**config.mk**
```make
export PLATFORM = ihp-sg13g2
export DESIGN_NAME = morse_decoder
export DESIGN_NICKNAME = d
export VERILOG_FILES = /design/src/rtl/morse_pkg.sv /design/src/rtl/morse_debounce.sv /design/src/rtl/morse_decoder.sv
export SDC_FILE = /design/constraint.sdc
export NUM_CORES = 1
export LEC_CHECK = 0
export ABC_AREA = 1
export BUFFER_PORTS_ARGS = -buffer_cell sg13g2_buf_2
export CAP_MARGIN = 15
export CORE_ASPECT_RATIO = 1.25
export CORE_MARGIN = 30
export CORE_UTILIZATION = 31
export CTS_CLUSTER_SIZE = 7
export DETAILED_ROUTE_END_ITERATION = 16
export PLACE_DENSITY_LB_ADDON = 0.08
export SYNTH_ARGS = -nofsm -noshare
export SYNTH_HDL_FRONTEND = slang
export SYNTH_SLANG_ARGS = --single-unit
```
**constraint.sdc**
```tcl
create_clock -name CLOCK_50 -period 2.3 [get_ports CLOCK_50]
set_input_delay 0 -clock CLOCK_50 [delete_from_list [all_inputs] [get_ports CLOCK_50]]
set_output_delay 0 -clock CLOCK_50 [all_outputs]
set_load 0.01 [all_outputs]
```
**src/rtl/morse_pkg.sv**
```systemverilog
// Shared constants for the Morse receiver: seven-segment glyphs, letter
// codes, the A-H pattern table, timing thresholds and FSM encodings.
package morse_pkg;

  // Active-low seven-segment glyphs, bit order {g,f,e,d,c,b,a}
  localparam logic [6:0] BLANK    = 7'b1111111;
  localparam logic [6:0] LETTER_A = 7'b0001000;
  localparam logic [6:0] LETTER_B = 7'b0000011;
  localparam logic [6:0] LETTER_C = 7'b1000110;
  localparam logic [6:0] LETTER_D = 7'b0100001;
  localparam logic [6:0] LETTER_E = 7'b0000110;
  localparam logic [6:0] LETTER_F = 7'b0001110;
  localparam logic [6:0] LETTER_G = 7'b1000010;
  localparam logic [6:0] LETTER_H = 7'b0001001;
  localparam logic [6:0] DASH     = 7'b0111111;

  // Letter codes match the transmitter's SW[2:0] selection
  typedef enum logic [2:0] {
    CODE_A = 3'd0,
    CODE_B = 3'd1,
    CODE_C = 3'd2,
    CODE_D = 3'd3,
    CODE_E = 3'd4,
    CODE_F = 3'd5,
    CODE_G = 3'd6,
    CODE_H = 3'd7
  } letter_code_e;

  // Press length in units at which a symbol becomes a dash
  localparam int DOT_DASH_UNITS   = 2;
  // Silence length in units that closes a letter
  localparam int LETTER_GAP_UNITS = 3;

  // FSM encodings
  localparam logic [1:0] ST_IDLE  = 2'd0;
  localparam logic [1:0] ST_MARK  = 2'd1;
  localparam logic [1:0] ST_SPACE = 2'd2;

  // Symbol i of a letter lives in bit i, 1 = dash
  localparam logic [3:0] LETTER_PATTERN [0:7] = '{
    4'b0010, 4'b0001, 4'b0101, 4'b0001,
    4'b0000, 4'b0100, 4'b0011, 4'b0000
  };
  localparam logic [2:0] LETTER_LENGTH [0:7] = '{
    3'd2, 3'd4, 3'd4, 3'd3, 3'd1, 3'd4, 3'd3, 3'd4
  };
  localparam logic [6:0] LETTER_GLYPH [0:7] = '{
    LETTER_A, LETTER_B, LETTER_C, LETTER_D,
    LETTER_E, LETTER_F, LETTER_G, LETTER_H
  };

  typedef struct packed {
    logic         hit;
    letter_code_e code;
  } lookup_t;

  // Match a symbol buffer and its length against the A-H table
  function automatic lookup_t lookup_letter(input logic [3:0] pattern,
                                            input logic [2:0] length);
    lookup_t    result;
    logic [3:0] mask;
    result.hit  = 1'b0;
    result.code = CODE_A;
    mask = 4'((5'd1 << length) - 5'd1);
    for (int i = 0; i < 8; i++) begin
      if (!result.hit && length == LETTER_LENGTH[i] &&
          (pattern & mask) == (LETTER_PATTERN[i] & mask)) begin
        result.hit  = 1'b1;
        result.code = letter_code_e'(3'(i));
      end
    end
    return result;
  endfunction

endpackage

```
**src/rtl/morse_debounce.sv**
```systemverilog
// Key conditioning for the Morse receiver: two-flop synchroniser followed by
// an optional hold-time filter, enabled by defining MORSE_DEBOUNCE_EN.
// Output level is 1 while the key is pressed.
module morse_debounce
  import morse_pkg::*;
#(
  parameter int DEBOUNCE_CYCLES = 500000
) (
  input  logic CLOCK_50,
  input  logic rst_n,
  input  logic key_n,
  output logic level
);

  logic [1:0] sync_n;
  logic       pressed;

  // Bring the asynchronous key into the clock domain, idle level is released
  always_ff @(posedge CLOCK_50 or negedge rst_n) begin
    if (!rst_n) sync_n <= 2'b11;
    else        sync_n <= {sync_n[0], key_n};
  end

  assign pressed = ~sync_n[1];

`ifdef MORSE_DEBOUNCE_EN
  localparam int DW = (DEBOUNCE_CYCLES > 1) ? $clog2(DEBOUNCE_CYCLES) : 1;

  logic [DW-1:0] hold_cnt;

  // Accept a new level only after it has been stable for the full hold time
  always_ff @(posedge CLOCK_50 or negedge rst_n) begin
    if (!rst_n) begin
      level    <= 1'b0;
      hold_cnt <= '0;
    end else if (pressed == level) begin
      hold_cnt <= '0;
    end else if (hold_cnt == DW'(DEBOUNCE_CYCLES - 1)) begin
      level    <= pressed;
      hold_cnt <= '0;
    end else begin
      hold_cnt <= hold_cnt + 1'b1;
    end
  end
`else
  logic unused_debounce_cfg;
  assign unused_debounce_cfg = (DEBOUNCE_CYCLES != 0);
  assign level = pressed;
`endif

endmodule

```
**src/rtl/morse_decoder.sv**
```systemverilog
// Morse receiver: times presses and gaps on KEY[3], classifies dots and
// dashes, decodes letters A-H and shows the result on HEX0 / LEDR.
// Build option: MORSE_DEBOUNCE_EN adds a hold-time filter on the key.
module morse_decoder
  import morse_pkg::*;
#(
  parameter int UNIT_CYCLES     = 8388608,
  parameter int DEBOUNCE_CYCLES = 500000
) (
  input  logic        CLOCK_50,
  input  logic [3:0]  KEY,
  output logic [6:0]  HEX0,
  output logic [17:0] LEDR
);

  localparam int CW = (UNIT_CYCLES > 1) ? $clog2(UNIT_CYCLES) : 1;

  logic          rst_n;
  logic          mark;
  logic          mark_q;
  logic          rise;
  logic          fall;
  logic [CW-1:0] cycle_cnt;
  logic [2:0]    units;
  logic          unit_step;
  logic [2:0]    units_adv;
  logic          is_dash;
  logic          gap_timeout;
  logic [1:0]    state;
  logic [3:0]    sym_buf;
  logic [2:0]    sym_count;
  logic          overflow;
  logic [2:0]    last_code;
  logic          valid_q;
  logic          error_q;
  logic [6:0]    hex_q;
  lookup_t       match;
  logic          unused_keys;

  assign rst_n       = KEY[0];
  assign unused_keys = ^KEY[2:1];

  morse_debounce #(
    .DEBOUNCE_CYCLES(DEBOUNCE_CYCLES)
  ) u_debounce (
    .CLOCK_50(CLOCK_50),
    .rst_n   (rst_n),
    .key_n   (KEY[3]),
    .level   (mark)
  );

  // Delayed copy of the key level for edge strobes
  always_ff @(posedge CLOCK_50 or negedge rst_n) begin
    if (!rst_n) mark_q <= 1'b0;
    else        mark_q <= mark;
  end

  assign rise = mark & ~mark_q;
  assign fall = ~mark & mark_q;

  // The unit count including the step happening this cycle lets a press of
  // exactly two units read as two at its falling edge.
  assign unit_step   = (cycle_cnt == CW'(UNIT_CYCLES - 1));
  assign units_adv   = !unit_step ? units : ((units == 3'd7) ? 3'd7 : units + 3'd1);
  assign is_dash     = (units_adv >= 3'(DOT_DASH_UNITS));
  assign gap_timeout = (state == ST_SPACE) && unit_step &&
                       (units == 3'(LETTER_GAP_UNITS - 1));
  assign match       = lookup_letter(sym_buf, sym_count);

  // Duration counters restart on every key edge, units saturate at seven
  always_ff @(posedge CLOCK_50 or negedge rst_n) begin
    if (!rst_n) begin
      cycle_cnt <= '0;
      units     <= 3'd0;
    end else if (rise || fall) begin
      cycle_cnt <= '0;
      units     <= 3'd0;
    end else if (unit_step) begin
      cycle_cnt <= '0;
      units     <= units_adv;
    end else begin
      cycle_cnt <= cycle_cnt + 1'b1;
    end
  end

  // Letter assembly: start on a press, record symbols on release, close on a long gap
  always_ff @(posedge CLOCK_50 or negedge rst_n) begin
    if (!rst_n) begin
      state     <= ST_IDLE;
      sym_buf   <= 4'd0;
      sym_count <= 3'd0;
      overflow  <= 1'b0;
    end else begin
      case (state)
        ST_IDLE: begin
          if (rise) begin
            sym_buf   <= 4'd0;
            sym_count <= 3'd0;
            overflow  <= 1'b0;
            state     <= ST_MARK;
          end
        end
        ST_MARK: begin
          if (fall) begin
            if (sym_count == 3'd4) begin
              overflow <= 1'b1;
            end else begin
              sym_buf[sym_count[1:0]] <= is_dash;
              sym_count               <= sym_count + 3'd1;
            end
            state <= ST_SPACE;
          end
        end
        ST_SPACE: begin
          if (rise) begin
            if (gap_timeout) begin
              sym_buf   <= 4'd0;
              sym_count <= 3'd0;
              overflow  <= 1'b0;
            end
            state <= ST_MARK;
          end else if (gap_timeout) begin
            state <= ST_IDLE;
          end
        end
        default: state <= ST_IDLE;
      endcase
    end
  end

  // Displayed result changes only when a letter is closed
  always_ff @(posedge CLOCK_50 or negedge rst_n) begin
    if (!rst_n) begin
      last_code <= 3'd0;
      valid_q   <= 1'b0;
      error_q   <= 1'b0;
      hex_q     <= BLANK;
    end else if (gap_timeout) begin
      if (match.hit && !overflow) begin
        last_code <= match.code;
        valid_q   <= 1'b1;
        error_q   <= 1'b0;
        hex_q     <= LETTER_GLYPH[match.code];
      end else begin
        valid_q   <= 1'b0;
        error_q   <= 1'b1;
        hex_q     <= DASH;
      end
    end
  end

  assign HEX0 = hex_q;
  assign LEDR = {5'd0, error_q | overflow, valid_q, last_code, sym_count, sym_buf, mark};

endmodule

```
==> report_table.html, run 1 <==
<table>
<tr><th>Metric</th><th>Value</th></tr>
<tr><th colspan="2">Detailed routing</th></tr>
<tr><td>Wirelength, routed</td><td>8130 µm</td></tr>
<tr><td>Via/cell ratio</td><td>around 5.5</td></tr>
<tr><td>Antenna-violating nets left</td><td>0</td></tr>
<tr><td>Via Count</td><td>between 2000 and 2500</td></tr>
<tr><td>First-iteration detailed-routing DRC count</td><td>70</td></tr>
<tr><td>TritonRoute pass-1 iters</td><td>4</td></tr>
<tr><td>Residual DRC</td><td>0</td></tr>
<tr><td>Metal2 WL</td><td>around 4500 µm</td></tr>
<tr><td>Wire length on Metal3</td><td>between 3000 and 4000 µm</td></tr>
<tr><td>Routed length on Metal4</td><td>between 80 and 90 µm</td></tr>
<tr><td>DR WL/cell</td><td>21.8 µm</td></tr>
<tr><th colspan="2">Logic synthesis</th></tr>
<tr><td>Number of synthesis warnings</td><td>1</td></tr>
<tr><td>Top-area cell type share of the netlist area</td><td>a little over half</td></tr>
<tr><td>Mean cell area of the mapped netlist</td><td>around 15 µm²</td></tr>
<tr><td>Number of flip-flops and latches in the synthesized netlist</td><td>slightly above 50</td></tr>
<tr><td>Distinct cells, synth</td><td>25</td></tr>
<tr><td>Cell area after technology mapping</td><td>approximately 4600 µm²</td></tr>
<tr><td>Cell types occupying the most area after synthesis</td><td>sg13g2_dfrbpq_1 55%, sg13g2_nand2_1 7.3%, sg13g2_nor2_1 6.7%, sg13g2_inv_1 6.0%, sg13g2_nor3_1 5.0%</td></tr>
<tr><td>Number of standard cells after synthesis</td><td>306</td></tr>
<tr><td>Cell accounting for the most synthesized area</td><td>sg13g2_dfrbpq_1</td></tr>
<tr><td>Post-synthesis sequential area ratio</td><td>a little over half</td></tr>
<tr><td>Top flip-flop cell by instance count after synthesis</td><td>sg13g2_dfrbpq_1</td></tr>
<tr><th colspan="2">Global routing</th></tr>
<tr><td>Most crowded layer after global routing</td><td>Metal2</td></tr>
<tr><td>GR Layer Usage Metal3</td><td>5.33%</td></tr>
<tr><td>Congestion Overflow GR</td><td>0</td></tr>
<tr><td>Number of antenna violations at the first check in global routing</td><td>0</td></tr>
<tr><td>Global-route track usage on Metal4</td><td>0%</td></tr>
<tr><td>Pin count of the biggest net entering global routing</td><td>9</td></tr>
<tr><td>Global-route total usage across every layer</td><td>around 3.4%</td></tr>
<tr><td>Wire length of the first global-routing pass</td><td>about 13000 µm</td></tr>
<tr><td>Metal2 Use GR</td><td>a little under 9%</td></tr>
<tr><td>Vias in the first global route</td><td>2025</td></tr>
<tr><th colspan="2">Clock network</th></tr>
<tr><td>Clock sink count</td><td>51</td></tr>
<tr><td>Clock insertion delay at the later pin of the skew report</td><td>240 ps</td></tr>
<tr><td>CTS H-tree depth</td><td>3</td></tr>
<tr><td>Inserted Clock Buffers</td><td>9</td></tr>
<tr><td>CTS tree</td><td>done</td></tr>
<tr><td>Clock Path Buffers</td><td>2</td></tr>
<tr><td>CTS root buf</td><td>sg13g2_buf_4</td></tr>
<tr><td>Post-CTS clock slew at the launch and capture registers of the worst setup and hold paths</td><td>about 50 ps</td></tr>
<tr><th colspan="2">Setup path</th></tr>
<tr><td>Reg-to-reg setup timing slack</td><td>between 150 and 200 ps</td></tr>
<tr><td>Maximum fanout along the worst path</td><td>4</td></tr>
<tr><td>Endpoint kind of the worst setup timing path</td><td>flip-flop</td></tr>
<tr><td>Worst path arrival time</td><td>approximately 2200 ps</td></tr>
<tr><td>CP Data Required Time</td><td>around 2400 ps</td></tr>
<tr><td>Reg-to-reg critical path startpoint</td><td>cycle_cnt[0]</td></tr>
<tr><td>Type of the worst setup path</td><td>reg -&gt; reg</td></tr>
<tr><td>Reg2reg end</td><td>sym_buf[0]</td></tr>
<tr><td>Reg2Reg Depth</td><td>17</td></tr>
<tr><td>Kind of start point of the critical path</td><td>flip-flop</td></tr>
<tr><th colspan="2">Power and ir drop</th></tr>
<tr><td>Worst voltage drop across the vdd grid</td><td>~2000 µV</td></tr>
<tr><td>Sw Pwr</td><td>~0.00042 W</td></tr>
<tr><td>Combinational cell fraction of total power</td><td>between 15 and 20%</td></tr>
<tr><td>Leakage power figure</td><td>between 500 and 600 nW</td></tr>
<tr><td>Power density cells</td><td>between 300 and 400 nW/µm²</td></tr>
<tr><td>Proportion of total power due to net switching</td><td>21.7%</td></tr>
<tr><td>Register share of total power</td><td>approximately two thirds</td></tr>
<tr><td>Internal power</td><td>~0.0015 W</td></tr>
<tr><td>Clock share of power</td><td>about 18%</td></tr>
<tr><th colspan="2">Die</th></tr>
<tr><td>Core region area</td><td>14300 µm²</td></tr>
<tr><td>Num rows</td><td>35</td></tr>
<tr><td>I/O pin count</td><td>30</td></tr>
<tr><td>Starting utilization of the core area</td><td>around a third</td></tr>
<tr><td>Horizontal extent of the die</td><td>169 µm</td></tr>
<tr><td>Tap Count</td><td>0</td></tr>
<tr><td>Floorplan die height</td><td>196 µm</td></tr>
<tr><td>Die Footprint</td><td>roughly 33000 µm²</td></tr>
<tr><th colspan="2">Timing</th></tr>
<tr><td>Final Hold Violating Endpoints</td><td>0</td></tr>
<tr><td>Shortest clock period the worst path allows after layout</td><td>around 2100 ps</td></tr>
<tr><td>Max-fanout violation count</td><td>0</td></tr>
<tr><td>Final period utilization</td><td>between 90% and 100%</td></tr>
<tr><td>Fin Clk Skew</td><td>around 9.6 ps</td></tr>
<tr><td>Worst slew margin relative to its limit</td><td>85.2%</td></tr>
<tr><td>RSZ-0062 raised after global routing</td><td>yes</td></tr>
<tr><td>Transition at the pin with the smallest max-transition slack</td><td>around 370 ps</td></tr>
<tr><td>Number of setup violations in the final report</td><td>0</td></tr>
<tr><td>Max-slew violation count</td><td>0</td></tr>
<tr><td>Worst Hold Slack</td><td>a little under 200 ps</td></tr>
<tr><td>F_max</td><td>0.476 GHz</td></tr>
<tr><th colspan="2">Job</th></tr>
<tr><td>Reported max-cap violation count</td><td>0</td></tr>
<tr><th colspan="2">Outcome</th></tr>
<tr><td>Outcome</td><td>complete, no violations</td></tr>
<tr><th colspan="2">Hold path</th></tr>
<tr><td>Start point of the worst hold path</td><td>u_debounce.sync_n[0]</td></tr>
<tr><td>Number of instances on the worst hold path</td><td>0</td></tr>
<tr><td>Destination of the worst hold path</td><td>u_debounce.sync_n[1]</td></tr>
<tr><td>Worst hold path type</td><td>reg -&gt; reg</td></tr>
<tr><th colspan="2">Final layout</th></tr>
<tr><td>Fraction of layout cells with a size suffix above 1</td><td>around 16%</td></tr>
<tr><td>Post-layout net count</td><td>374</td></tr>
<tr><td>Fin util</td><td>between 30 and 40%</td></tr>
<tr><td>Area overhead of the layout relative to synthesis</td><td>13.3%</td></tr>
<tr><td>Antenna diodes</td><td>0</td></tr>
<tr><td>Leading cell type in the layout, fill and taps excluded</td><td>sg13g2_inv_1</td></tr>
<tr><td>Leading cell types in the layout, fill and taps excluded</td><td>55 x sg13g2_inv_1, 48 x sg13g2_dfrbpq_1, 43 x sg13g2_nand2_1</td></tr>
<tr><th colspan="2">Placement</th></tr>
<tr><td>Weighted congestion at the end of routability-driven global placement</td><td>roughly 0.49</td></tr>
<tr><td>Total of buffers placed on input and output ports</td><td>22</td></tr>
<tr><td>HPWL after detailed placement</td><td>between 6000 and 7000 µm</td></tr>
</table>
## state kept, by name, summed over array words and instances (netlist names), 2 cells and up
| signal | flops |
|---|---|
| sym_count | 3 |
| cycle_cnt | 23 |
| u_debounce.sync_n | 2 |
| sym_buf | 4 |
| units | 3 |
| last_code | 3 |
| HEX0 | 7 |
| state | 2 |
## how the worst max path moves through the flow
| stage | startpoint | endpoint | slack [ps] |
|---|---|---|---|
| after floorplan | cycle_cnt[2] | sym_buf[2] | 290 |
| after global placement | cycle_cnt[2] | sym_buf[3] | 200 |
| after detailed placement | cycle_cnt[2] | sym_buf[3] | 210 |
| after CTS | cycle_cnt[2] | sym_buf[3] | 200 |
| after global routing | cycle_cnt[0] | sym_buf[1] | -10 |
| final | cycle_cnt[0] | sym_buf[0] | 200 |
## worst max-delay path, cell delays in order, from the launching register on
cell,delay [ps]
sg13g2_dfrbpq_2,200
sg13g2_nand2_2,60
sg13g2_nor3_2,110
sg13g2_nand4_1,170
sg13g2_nor3_2,150
sg13g2_nand4_1,130
sg13g2_buf_2,110
sg13g2_nor3_2,100
sg13g2_nand4_1,120
sg13g2_buf_2,110
sg13g2_nor3_2,160
sg13g2_nand3_1,150
sg13g2_nand2_2,70
sg13g2_buf_1,70
sg13g2_nand2_1,70
sg13g2_nor2_1,100
sg13g2_nor2_1,50
sg13g2_a21oi_1,60
## logic make-up after synthesis
family | after synthesis | synth area share [%]
other | 1 | 0.159
xor gates and xnor gates | 1 | 0.318
DFF | 51 | 54.7
AOI/OAI and AO/OA | 31 | 6.28
buffers and inverters | 64 | 8.90
and+or+nand+nor | 158 | 29.6
## repair_timing
item	in CTS	in global routing
resized for setup	0	11
hold buffers	2	0
endpoints found under the setup margin	0	3
endpoints found under the hold margin	2	0
setup buffers	0	10
## routing by layer
layer,vias to the layer above,part of all wire [%]
Metal1,1138,-
Metal2,874,56
Metal3,16,43
Metal4,0,1.1
Metal5,-,0
## cell usage after synthesis (all sizes together) (3+ instances only)
| cell type | n |
|---|---|
| a21oi | 11 |
| buf | 12 |
| dfrbpq | 51 |
| inv | 52 |
| nand2 | 51 |
| nand3 | 9 |
| nand4 | 8 |
| nor2 | 43 |
| nor2b | 13 |
| nor3 | 29 |
| nor4 | 3 |
| o21ai | 18 |
## power by group through the flow
stage                     sequential [W]  combinational [W]  clock (W)
after floorplan                  0.00130           0.000206          0
after global placement           0.00131           0.000289          0
after detailed placement         0.00131           0.000288          0
after CTS                        0.00129           0.000291   0.000376
after global routing             0.00130           0.000336   0.000406
final                            0.00129           0.000297   0.000356
## layout make-up
| cell class | instances | area, µm² |
|---|---|---|
| Fill cell | 941 | 9120 |
| Sequential cell | 51 | 2500 |
| Multi-Input combinational cell | 190 | 1670 |
| Timing Repair Buffer | 60 | 510 |
| Inverter | 52 | 298 |
| Clock buffer | 9 | 131 |
| Tie cell | 5 | 36.3 |
| Clock inverter | 5 | 27.2 |
## metrics by stage
stage	setup slack, ps	instances	power (W)	setup TNS [ps]	cell area, µm²
5_1_grt	-12.0	372	0.00204	-18.0	5170
2_1_floorplan	294	310	0.00151	0	4590
3_5_place_dp	209	346	0.00160	0	4880
6_report	199	372	0.00195	0	5170
4_1_cts	198	362	0.00196	0	5070
3_3_place_gp	196	346	0.00160	0	4880
(Power assumes the default switching activity.)
==> run 2: changes to the inputs <==
- PLACE_DENSITY_LB_ADDON: 0.08 -> unset
==> report_table.html, run 2 (synthesis results as in run 1) <==
<table>
<tr><th>Metric</th><th>Value</th></tr>
<tr><th colspan="2">Outcome</th></tr>
<tr><td>Outcome</td><td>complete, no violations</td></tr>
<tr><th colspan="2">Final layout</th></tr>
<tr><td>Fraction of layout cells with a size suffix above 1</td><td>13.8% (-2.4 points)</td></tr>
<tr><td>Max reg flops</td><td>23 (unchanged)</td></tr>
<tr><td>Fillers</td><td>952 (+1.2%)</td></tr>
<tr><td>Post-layout net count</td><td>365 (-2.4%)</td></tr>
<tr><td>Multi-input logic area</td><td>1660 µm² (-0.65%)</td></tr>
<tr><td>FF/Latch Area</td><td>2500 µm² (-0.14%)</td></tr>
<tr><td>Antenna diodes</td><td>0 (unchanged)</td></tr>
<tr><td>Leading cell types in the layout, fill and taps excluded</td><td>55 x sg13g2_inv_1, 50 x sg13g2_dfrbpq_1, 45 x sg13g2_nand2_1</td></tr>
<tr><td>Area of all placed cells without fillers</td><td>5070 µm² (-2.0%)</td></tr>
<tr><td>Area overhead of the layout relative to synthesis</td><td>11.0%</td></tr>
<tr><td>Fin util</td><td>35.5% (-0.72 points)</td></tr>
<tr><td>Leading cell type in the layout, fill and taps excluded</td><td>sg13g2_inv_1</td></tr>
<tr><td>Reg with most FFs</td><td>cycle_cnt</td></tr>
<tr><th colspan="2">Setup path</th></tr>
<tr><td>Kind of start point of the critical path</td><td>flip-flop</td></tr>
<tr><td>Reg2reg end</td><td>last_code[1]</td></tr>
<tr><td>Most prevalent standard cell on the critical path</td><td>sg13g2_nor3_2</td></tr>
<tr><td>CP Data Required Time</td><td>2400 ps (-20 ps)</td></tr>
<tr><td>Reg-to-reg critical path startpoint</td><td>cycle_cnt[1]</td></tr>
<tr><td>Series of cell instances along the critical path</td><td>nand2_2, nor3_2, nand4_1, nor3_2, nand4_1, nor3_2, nand4_1, nor3_2, buf_1, nand2_2, nor2b_2, nand2_2, buf_1, o21ai_1</td></tr>
<tr><td>Reg2Reg Depth</td><td>14 (-3)</td></tr>
<tr><td>Worst path max stage delay</td><td>210 ps (about the same)</td></tr>
<tr><td>Dominant delay contributor by cell family on the critical path</td><td>simple AND/OR/NAND/NOR gates</td></tr>
<tr><td>Type of the worst setup path</td><td>reg -&gt; reg</td></tr>
<tr><td>Reg-to-reg setup timing slack</td><td>200 ps (about the same)</td></tr>
<tr><td>Maximum fanout along the worst path</td><td>5 (+1)</td></tr>
<tr><td>Total buffers and inverters traversed by the critical path</td><td>2 (-1)</td></tr>
<tr><td>Endpoint kind of the worst setup timing path</td><td>flip-flop</td></tr>
<tr><td>Library cell contributing the largest single delay on the critical path</td><td>sg13g2_nand4_1</td></tr>
<tr><td>Worst path arrival time</td><td>2200 ps (-20 ps)</td></tr>
<tr><th colspan="2">Detailed routing</th></tr>
<tr><td>First-iteration detailed-routing DRC count</td><td>77 (+10%)</td></tr>
<tr><td>TritonRoute pass-1 iters</td><td>4 (unchanged)</td></tr>
<tr><td>Wirelength, routed</td><td>7380 µm (-9.2%)</td></tr>
<tr><td>Residual DRC</td><td>0 (unchanged)</td></tr>
<tr><td>Via/cell ratio</td><td>5.54 (+1.7%)</td></tr>
<tr><td>Via Count</td><td>2012 (-0.79%)</td></tr>
<tr><td>Antenna-violating nets left</td><td>0 (unchanged)</td></tr>
<tr><td>DR WL/cell</td><td>20.3 µm (-7.0%)</td></tr>
<tr><th colspan="2">Clock network</th></tr>
<tr><td>CTS root buf</td><td>sg13g2_buf_4</td></tr>
<tr><td>CTS H-tree depth</td><td>3 (unchanged)</td></tr>
<tr><td>Clock sink count</td><td>51 (unchanged)</td></tr>
<tr><td>Clock insertion delay at the later pin of the skew report</td><td>230 ps (about the same)</td></tr>
<tr><td>Clock Path Buffers</td><td>2 (unchanged)</td></tr>
<tr><td>Post-CTS clock slew at the launch and capture registers of the worst setup and hold paths</td><td>50 ps (about the same)</td></tr>
<tr><td>CTS tree</td><td>done</td></tr>
<tr><td>Inserted Clock Buffers</td><td>9 (unchanged)</td></tr>
<tr><th colspan="2">Die</th></tr>
<tr><td>Starting utilization of the core area</td><td>31.9% (unchanged)</td></tr>
<tr><td>I/O pin count</td><td>30 (unchanged)</td></tr>
<tr><td>Die Footprint</td><td>33000 µm² (unchanged)</td></tr>
<tr><td>Num rows</td><td>35 (unchanged)</td></tr>
<tr><td>Floorplan die height</td><td>196 µm (unchanged)</td></tr>
<tr><td>Tap Count</td><td>0 (unchanged)</td></tr>
<tr><td>Horizontal extent of the die</td><td>169 µm (unchanged)</td></tr>
<tr><td>Core region area</td><td>14300 µm² (unchanged)</td></tr>
<tr><th colspan="2">Power and ir drop</th></tr>
<tr><td>Clock share of power</td><td>17.9% (-0.4 points)</td></tr>
<tr><td>Power density cells</td><td>378 nW/µm² (+0.49%)</td></tr>
<tr><td>Proportion of total power due to net switching</td><td>20.9% (-0.80 points)</td></tr>
<tr><td>Sw Pwr</td><td>0.000400 W (-5.1%)</td></tr>
<tr><td>Total Power</td><td>0.00192 W (-1.5%)</td></tr>
<tr><td>Worst voltage drop across the vdd grid</td><td>13900 µV (+600%)</td></tr>
<tr><td>Leakage power figure</td><td>588 nW (+0.53%)</td></tr>
<tr><td>Register share of total power</td><td>67.2% (+0.8 points)</td></tr>
<tr><td>Internal power</td><td>0.00152 W (-0.52%)</td></tr>
<tr><td>Combinational cell fraction of total power</td><td>14.8% (-0.5 points)</td></tr>
<tr><th colspan="2">Global routing</th></tr>
<tr><td>Wire length of the first global-routing pass</td><td>11900 µm (-7.3%)</td></tr>
<tr><td>Number of antenna violations at the first check in global routing</td><td>0 (unchanged)</td></tr>
<tr><td>Congestion Overflow GR</td><td>0 (unchanged)</td></tr>
<tr><td>Vias in the first global route</td><td>2034 (+0.44%)</td></tr>
<tr><td>Pin count of the biggest net entering global routing</td><td>9 (unchanged)</td></tr>
<tr><td>Global-route total usage across every layer</td><td>3.14% (-0.30 points)</td></tr>
<tr><th colspan="2">Timing</th></tr>
<tr><td>Fin Clk Skew</td><td>5.71 ps (-3.86 ps)</td></tr>
<tr><td>Worst Hold Slack</td><td>17.7 ps (-180 ps)</td></tr>
<tr><td>Shortest clock period the worst path allows after layout</td><td>2100 ps (-2.88 ps)</td></tr>
<tr><td>Worst slew margin relative to its limit</td><td>83.1% (-2.0 points)</td></tr>
<tr><td>F_max</td><td>0.477 GHz (+0.14%)</td></tr>
<tr><td>Transition at the pin with the smallest max-transition slack</td><td>423 ps (+51.3 ps)</td></tr>
<tr><td>Final Hold Violating Endpoints</td><td>0 (unchanged)</td></tr>
<tr><td>Final period utilization</td><td>91.2% (-0.13 points)</td></tr>
<tr><td>Max-fanout violation count</td><td>0 (unchanged)</td></tr>
<tr><td>Max-slew violation count</td><td>0 (unchanged)</td></tr>
<tr><td>Number of setup violations in the final report</td><td>0 (unchanged)</td></tr>
<tr><td>Final TNS setup</td><td>0 ps (unchanged)</td></tr>
<tr><th colspan="2">Placement</th></tr>
<tr><td>HPWL after detailed placement</td><td>5850 µm (-5.7%)</td></tr>
<tr><td>Total of buffers placed on input and output ports</td><td>22 (unchanged)</td></tr>
<tr><td>Placement Cell Area</td><td>4860 µm² (-0.37%)</td></tr>
<tr><td>Weighted congestion at the end of routability-driven global placement</td><td>0.489 (-0.37%)</td></tr>
<tr><th colspan="2">Job</th></tr>
<tr><td>Reported max-cap violation count</td><td>0 (unchanged)</td></tr>
<tr><th colspan="2">Hold path</th></tr>
<tr><td>Worst hold path type</td><td>in -&gt; async</td></tr>
</table>
[run 2: changes by cell type in the layout (fill, tap and decap cells not counted), sizes merged]
cell,change
buf,-8
dlygate4sd3,-1
[run 2: worst max-delay path by stage]
stage                 start            to  slack [ps]  cells past startpoint
4_1_cts        cycle_cnt[2]    sym_buf[2]         230                     15
6_report       cycle_cnt[1]  last_code[1]         200                     14
5_1_grt        cycle_cnt[0]  last_code[1]          -7                     14
3_3_place_gp   cycle_cnt[2]    sym_buf[3]         260                     15
2_1_floorplan  cycle_cnt[2]    sym_buf[2]         290                     16
3_5_place_dp   cycle_cnt[2]    sym_buf[2]         260                     15
[run 2: routing by layer]
layer   wire [µm]  vias to the layer above  GRT usage [%]  share of wire [%]
Metal3       3320                       14           5.00                 45
Metal1          -                     1113              -                  -
Metal4         63                        0              0               0.85
Metal5          0                        -              0                  0
Metal2       3990                      885           7.87                 54
[run 2: worst register-to-register path, stage delays in order, from the launching register on]
cell and delay [ps]:
sg13g2_dfrbpq_1 200, sg13g2_nand2_2 80, sg13g2_nor3_2 150, sg13g2_nand4_1 210, sg13g2_nor3_2 120, sg13g2_nand4_1 180
sg13g2_nor3_2 110, sg13g2_nand4_1 180, sg13g2_nor3_2 160, sg13g2_buf_1 110, sg13g2_nand2_2 60, sg13g2_nor2b_2 80
sg13g2_nand2_2 100, sg13g2_buf_1 110, sg13g2_o21ai_1 120
[run 2: layout make-up]
| type | count | area share, % |
|---|---|---|
| Clock buffer | 9 | 2.58 |
| Clock inverter | 5 | 0.537 |
| Inverter | 52 | 5.87 |
| Multi-Input combinational cell | 190 | 32.7 |
| Sequential cell | 51 | 49.3 |
| Tie cell | 5 | 0.716 |
| Timing Repair Buffer | 51 | 8.30 |
[run 2: what timing repair did]
item                                    in CTS  in global routing
endpoints found under the hold margin        1                  0
setup buffers                                0                  4
hold buffers                                 1                  0
endpoints found under the setup margin       0                  1
resized for setup                            0                  2
[run 2: power by group through the flow]
stage | Combinational [W] | Sequential, W | Clock (W)
6_report | 0.000284 | 0.00129 | 0.000344
5_1_grt | 0.000322 | 0.00129 | 0.000383
4_1_cts | 0.000286 | 0.00129 | 0.000352
3_5_place_dp | 0.000284 | 0.00131 | 0
3_3_place_gp | 0.000280 | 0.00131 | 0
2_1_floorplan | 0.000206 | 0.00130 | 0
[run 2: through the flow]
stage	cells	setup slack, ps
2_1_floorplan	310	294
3_3_place_gp	344	261
3_5_place_dp	344	259
4_1_cts	359	231
5_1_grt	363	-7.25
6_report	363	202
==> run 3: changes to the inputs <==
- ABC_AREA: 1 -> unset
- RECOVER_POWER: unset -> 50
==> report_table.html, run 3 <==
<table>
<tr><th>Metric</th><th>Value</th></tr>
<tr><th colspan="2">Outcome</th></tr>
<tr><td>Outcome</td><td>complete, no violations</td></tr>
<tr><th colspan="2">Job</th></tr>
<tr><td>Reported max-cap violation count</td><td>0 (unchanged)</td></tr>
<tr><th colspan="2">Final layout</th></tr>
<tr><td>Fillers</td><td>995 (+4.5%)</td></tr>
<tr><td>Fraction of layout cells with a size suffix above 1</td><td>4.98% (-8.8 points)</td></tr>
<tr><td>FF/Latch Area</td><td>2500 µm² (about the same)</td></tr>
<tr><td>Post-layout net count</td><td>323 (-12%)</td></tr>
<tr><td>Antenna diodes</td><td>0 (unchanged)</td></tr>
<tr><td>Area overhead of the layout relative to synthesis</td><td>7.09%</td></tr>
<tr><td>Reg with most FFs</td><td>cycle_cnt</td></tr>
<tr><td>Multi-input logic area</td><td>1920 µm² (+16%)</td></tr>
<tr><td>Leading cell type in the layout, fill and taps excluded</td><td>sg13g2_dfrbpq_1</td></tr>
<tr><td>Max reg flops</td><td>23 (unchanged)</td></tr>
<tr><td>Leading cell types in the layout, fill and taps excluded</td><td>51 x sg13g2_dfrbpq_1, 37 x sg13g2_nor2_1, 35 x sg13g2_buf_1</td></tr>
<tr><th colspan="2">Timing</th></tr>
<tr><td>Worst slew margin relative to its limit</td><td>86.2% (+3.1 points)</td></tr>
<tr><td>Final Hold Violating Endpoints</td><td>0 (unchanged)</td></tr>
<tr><td>Number of setup violations in the final report</td><td>0 (unchanged)</td></tr>
<tr><td>F_max</td><td>0.609 GHz (+28%)</td></tr>
<tr><td>Fin Clk Skew</td><td>5.38 ps (-0.332 ps)</td></tr>
<tr><td>Max-slew violation count</td><td>0 (unchanged)</td></tr>
<tr><td>Final period utilization</td><td>71.4% (-20 points)</td></tr>
<tr><td>Transition at the pin with the smallest max-transition slack</td><td>346 ps (-76.6 ps)</td></tr>
<tr><td>Shortest clock period the worst path allows after layout</td><td>1640 ps (-457 ps)</td></tr>
<tr><td>RSZ-0062 raised after global routing</td><td>no</td></tr>
<tr><td>Setup ws final</td><td>659 ps (+457 ps)</td></tr>
<tr><td>Max-fanout violation count</td><td>0 (unchanged)</td></tr>
<tr><td>Final TNS setup</td><td>0 ps (unchanged)</td></tr>
<tr><th colspan="2">Setup path</th></tr>
<tr><td>CP Data Required Time</td><td>2420 ps (+20 ps)</td></tr>
<tr><td>Total buffers and inverters traversed by the critical path</td><td>0 (-2)</td></tr>
<tr><td>Reg2Reg Depth</td><td>6 (-8)</td></tr>
<tr><td>Total number of cells along the worst setup path</td><td>6 (-8)</td></tr>
<tr><td>Kind of start point of the critical path</td><td>flip-flop</td></tr>
<tr><td>Series of cell instances along the critical path</td><td>and4_1, and3_1, and2_2, nand4_1, nor3_2, mux2_1</td></tr>
<tr><td>Type of the worst setup path</td><td>reg -&gt; reg</td></tr>
<tr><td>Maximum fanout along the worst path</td><td>8 (+3)</td></tr>
<tr><td>Dominant delay contributor by cell family on the critical path</td><td>simple AND/OR/NAND/NOR gates</td></tr>
<tr><td>Worst path max stage delay</td><td>260 ps (+50 ps)</td></tr>
<tr><td>Endpoint kind of the worst setup timing path</td><td>flip-flop</td></tr>
<tr><td>Worst path arrival time</td><td>1760 ps (-440 ps)</td></tr>
<tr><td>Library cell contributing the largest single delay on the critical path</td><td>sg13g2_and3_1</td></tr>
<tr><th colspan="2">Logic synthesis</th></tr>
<tr><td>Most common cell in the synthesized netlist</td><td>sg13g2_dfrbpq_1</td></tr>
<tr><td>Top-area cell type share of the netlist area</td><td>53.4% (-1.4 points)</td></tr>
<tr><td>Top flip-flop cell by instance count after synthesis</td><td>sg13g2_dfrbpq_1</td></tr>
<tr><td>Most numerous cell types in the synthesized netlist</td><td>51 x sg13g2_dfrbpq_1, 37 x sg13g2_nor2_1, 27 x sg13g2_o21ai_1</td></tr>
<tr><td>Number of standard cells after synthesis</td><td>281 (-8.2%)</td></tr>
<tr><td>Number of synthesis warnings</td><td>1 (unchanged)</td></tr>
<tr><td>Cell types occupying the most area after synthesis</td><td>sg13g2_dfrbpq_1 53%, sg13g2_nor2_1 5.7%, sg13g2_xor2_1 5.3%, sg13g2_o21ai_1 5.2%, sg13g2_nand2_1 4.0%</td></tr>
<tr><td>Number of flip-flops and latches in the synthesized netlist</td><td>51 (unchanged)</td></tr>
<tr><td>Mean cell area of the mapped netlist</td><td>16.7 µm² (+12%)</td></tr>
<tr><td>Post-synthesis sequential area ratio</td><td>53.4% (-1.4 points)</td></tr>
<tr><td>Cell area after technology mapping</td><td>4680 µm² (+2.6%)</td></tr>
<tr><td>Distinct cells, synth</td><td>32 (+28%)</td></tr>
<tr><td>Cell accounting for the most synthesized area</td><td>sg13g2_dfrbpq_1</td></tr>
<tr><th colspan="2">Global routing</th></tr>
<tr><td>Congestion Overflow GR</td><td>0 (unchanged)</td></tr>
<tr><td>Wire length of the first global-routing pass</td><td>12400 µm (+4.3%)</td></tr>
<tr><td>Pin count of the biggest net entering global routing</td><td>9 (unchanged)</td></tr>
<tr><td>Number of antenna violations at the first check in global routing</td><td>0 (unchanged)</td></tr>
<tr><td>Vias in the first global route</td><td>2017 (-0.84%)</td></tr>
<tr><td>Global-route total usage across every layer</td><td>3.21% (+0.067 points)</td></tr>
<tr><th colspan="2">Detailed routing</th></tr>
<tr><td>TritonRoute pass-1 iters</td><td>4 (unchanged)</td></tr>
<tr><td>Residual DRC</td><td>0 (unchanged)</td></tr>
<tr><td>Wire length on Metal3</td><td>3220 µm (-3.1%)</td></tr>
<tr><td>First-iteration detailed-routing DRC count</td><td>66 (-14%)</td></tr>
<tr><td>Antenna-violating nets left</td><td>0 (unchanged)</td></tr>
<tr><td>Via Count</td><td>1961 (-2.5%)</td></tr>
<tr><td>Uppermost routed layer</td><td>Metal4</td></tr>
<tr><td>Routed length on Metal4</td><td>322 µm (+410%)</td></tr>
<tr><td>Via/cell ratio</td><td>6.11 (+10%)</td></tr>
<tr><td>Metal2 WL</td><td>4150 µm (+4.1%)</td></tr>
<tr><td>DR WL/cell</td><td>24.0 µm (+18%)</td></tr>
<tr><td>Wirelength, routed</td><td>7690 µm (+4.3%)</td></tr>
<tr><th colspan="2">Die</th></tr>
<tr><td>Floorplan die height</td><td>197 µm (+0.89%)</td></tr>
<tr><td>Core region area</td><td>14900 µm² (+4.2%)</td></tr>
<tr><td>I/O pin count</td><td>30 (unchanged)</td></tr>
<tr><td>Die Footprint</td><td>33500 µm² (+1.7%)</td></tr>
<tr><td>Horizontal extent of the die</td><td>170 µm (+0.82%)</td></tr>
<tr><td>Starting utilization of the core area</td><td>31.4% (-0.50 points)</td></tr>
<tr><td>Num rows</td><td>36 (+2.9%)</td></tr>
<tr><td>Tap Count</td><td>0 (unchanged)</td></tr>
<tr><th colspan="2">Power and ir drop</th></tr>
<tr><td>Internal power</td><td>0.00152 W (about the same)</td></tr>
<tr><td>Combinational cell fraction of total power</td><td>15.8% (+1.0 points)</td></tr>
<tr><td>Power density cells</td><td>386 nW/µm² (+2.0%)</td></tr>
<tr><td>Clock share of power</td><td>17.7% (-0.2 points)</td></tr>
<tr><td>Leakage power figure</td><td>628 nW (+6.7%)</td></tr>
<tr><td>Register share of total power</td><td>66.5% (-0.7 points)</td></tr>
<tr><td>Sw Pwr</td><td>0.000417 W (+4.2%)</td></tr>
<tr><td>Worst voltage drop across the vdd grid</td><td>4620 µV (-67%)</td></tr>
<tr><td>Proportion of total power due to net switching</td><td>21.6% (+0.68 points)</td></tr>
<tr><th colspan="2">Clock network</th></tr>
<tr><td>Post-CTS clock slew at the launch and capture registers of the worst setup and hold paths</td><td>50 ps (about the same)</td></tr>
<tr><td>Post-cts resize count</td><td>0 (unchanged)</td></tr>
<tr><td>CTS H-tree depth</td><td>3 (unchanged)</td></tr>
<tr><td>CTS tree</td><td>done</td></tr>
<tr><td>Setup repair bufs after CTS</td><td>0 (unchanged)</td></tr>
<tr><td>Clock sink count</td><td>51 (unchanged)</td></tr>
<tr><td>Cts hold-fix bufs</td><td>2 (+1)</td></tr>
<tr><td>Inserted Clock Buffers</td><td>9 (unchanged)</td></tr>
<tr><td>Clock insertion delay at the later pin of the skew report</td><td>240 ps (about the same)</td></tr>
<tr><td>Clock Path Buffers</td><td>2 (unchanged)</td></tr>
<tr><td>CTS root buf</td><td>sg13g2_buf_4</td></tr>
<tr><th colspan="2">Hold path</th></tr>
<tr><td>Worst hold path type</td><td>reg -&gt; reg</td></tr>
<tr><td>Number of instances on the worst hold path</td><td>0</td></tr>
<tr><th colspan="2">Placement</th></tr>
<tr><td>Worst-case setup slack after placement</td><td>652 ps (+393 ps)</td></tr>
<tr><td>Weighted congestion at the end of routability-driven global placement</td><td>0.493 (+0.94%)</td></tr>
<tr><td>HPWL after detailed placement</td><td>5860 µm (+0.19%)</td></tr>
<tr><td>Total of buffers placed on input and output ports</td><td>22 (unchanged)</td></tr>
</table>
run 3: cell types whose count changed after synthesis, sizes merged, moves of 5 or more:
| cell | previous run | this run |
|---|---|---|
| nand2b | 1 | 7 |
| a21o | 1 | 6 |
| o21ai | 18 | 27 |
| nor2 | 43 | 37 |
| nand2 | 51 | 26 |
| inv | 52 | 19 |
| nor3 | 29 | 4 |
| xor2 | 0 | 17 |
| and2 | 0 | 5 |
| nor2b | 13 | 8 |
| xnor2 | 1 | 6 |
run 3: area by class of cell:
cell class / count / share of cell area (%)
inverters: 19 / 2.06
clock inverters: 5 / 0.543
repair buffers: 38 / 5.90
flip-flops and latches: 51 / 49.8
clock buffers: 9 / 2.60
multi-input cells: 194 / 38.4
tie cells: 5 / 0.724
run 3: kinds of logic after synthesis:
family / after synthesis / synth area share [%]
AO/OA/AOI/OAI: 48 / 10.1
XOR/XNOR: 23 / 7.13
buffers and inverters: 35 / 5.42
flip-flops: 51 / 53.4
multiplexers: 3 / 1.16
other: 1 / 0.155
AND/OR/NAND/NOR: 120 / 22.7
run 3: per-stage QoR:
step	hold WS (ps)	total power, W	cells	cell area, µm²	util (%)
final	197	0.00193	321	5020	33.7
after global routing	207	0.00201	321	5020	33.7
after CTS	198	0.00195	321	5050	33.9
after detailed placement	114	0.00160	305	4860	32.7
after global placement	114	0.00160	305	4860	32.7
after floorplan	50.8	0.00152	285	4710	-
run 3: worst reg2reg max path: stages (launching register included):
cell and delay (ps):
sg13g2_dfrbpq_1 230, sg13g2_and4_1 240, sg13g2_and3_1 260, sg13g2_and2_2 160, sg13g2_nand4_1 150, sg13g2_nor3_2 260, sg13g2_mux2_1 220
run 3: path summary, 6_finish.rpt:
kind / startpoint / end / slack [ps]
worst max-delay path: cycle_cnt[0] / last_code[1] / 660
worst min-delay path: u_debounce.sync_n[0] / u_debounce.sync_n[1] / 200
worst max register to register: cycle_cnt[0] / last_code[1] / 660
worst min register to register: u_debounce.sync_n[0] / u_debounce.sync_n[1] / 200
max in group asynchronous: KEY[0] / valid_q / 1370
min in group asynchronous: KEY[0] / sym_count[2] / 380
run 3: power groups by stage:
stage / registers [W] / logic, W / clock network [W]
floorplan: 0.00129 / 0.000225 / 0
global placement: 0.00130 / 0.000297 / 0
detailed placement: 0.00130 / 0.000301 / 0
CTS: 0.00129 / 0.000307 / 0.000357
global route: 0.00129 / 0.000338 / 0.000385
finish: 0.00129 / 0.000305 / 0.000343
run 3: per-layer routing:
layer,vias to the layer above,GRT usage [%]
Metal5,-,0
Metal4,0,0.186
Metal3,45,4.68
Metal2,871,8.38
Metal1,1045,-
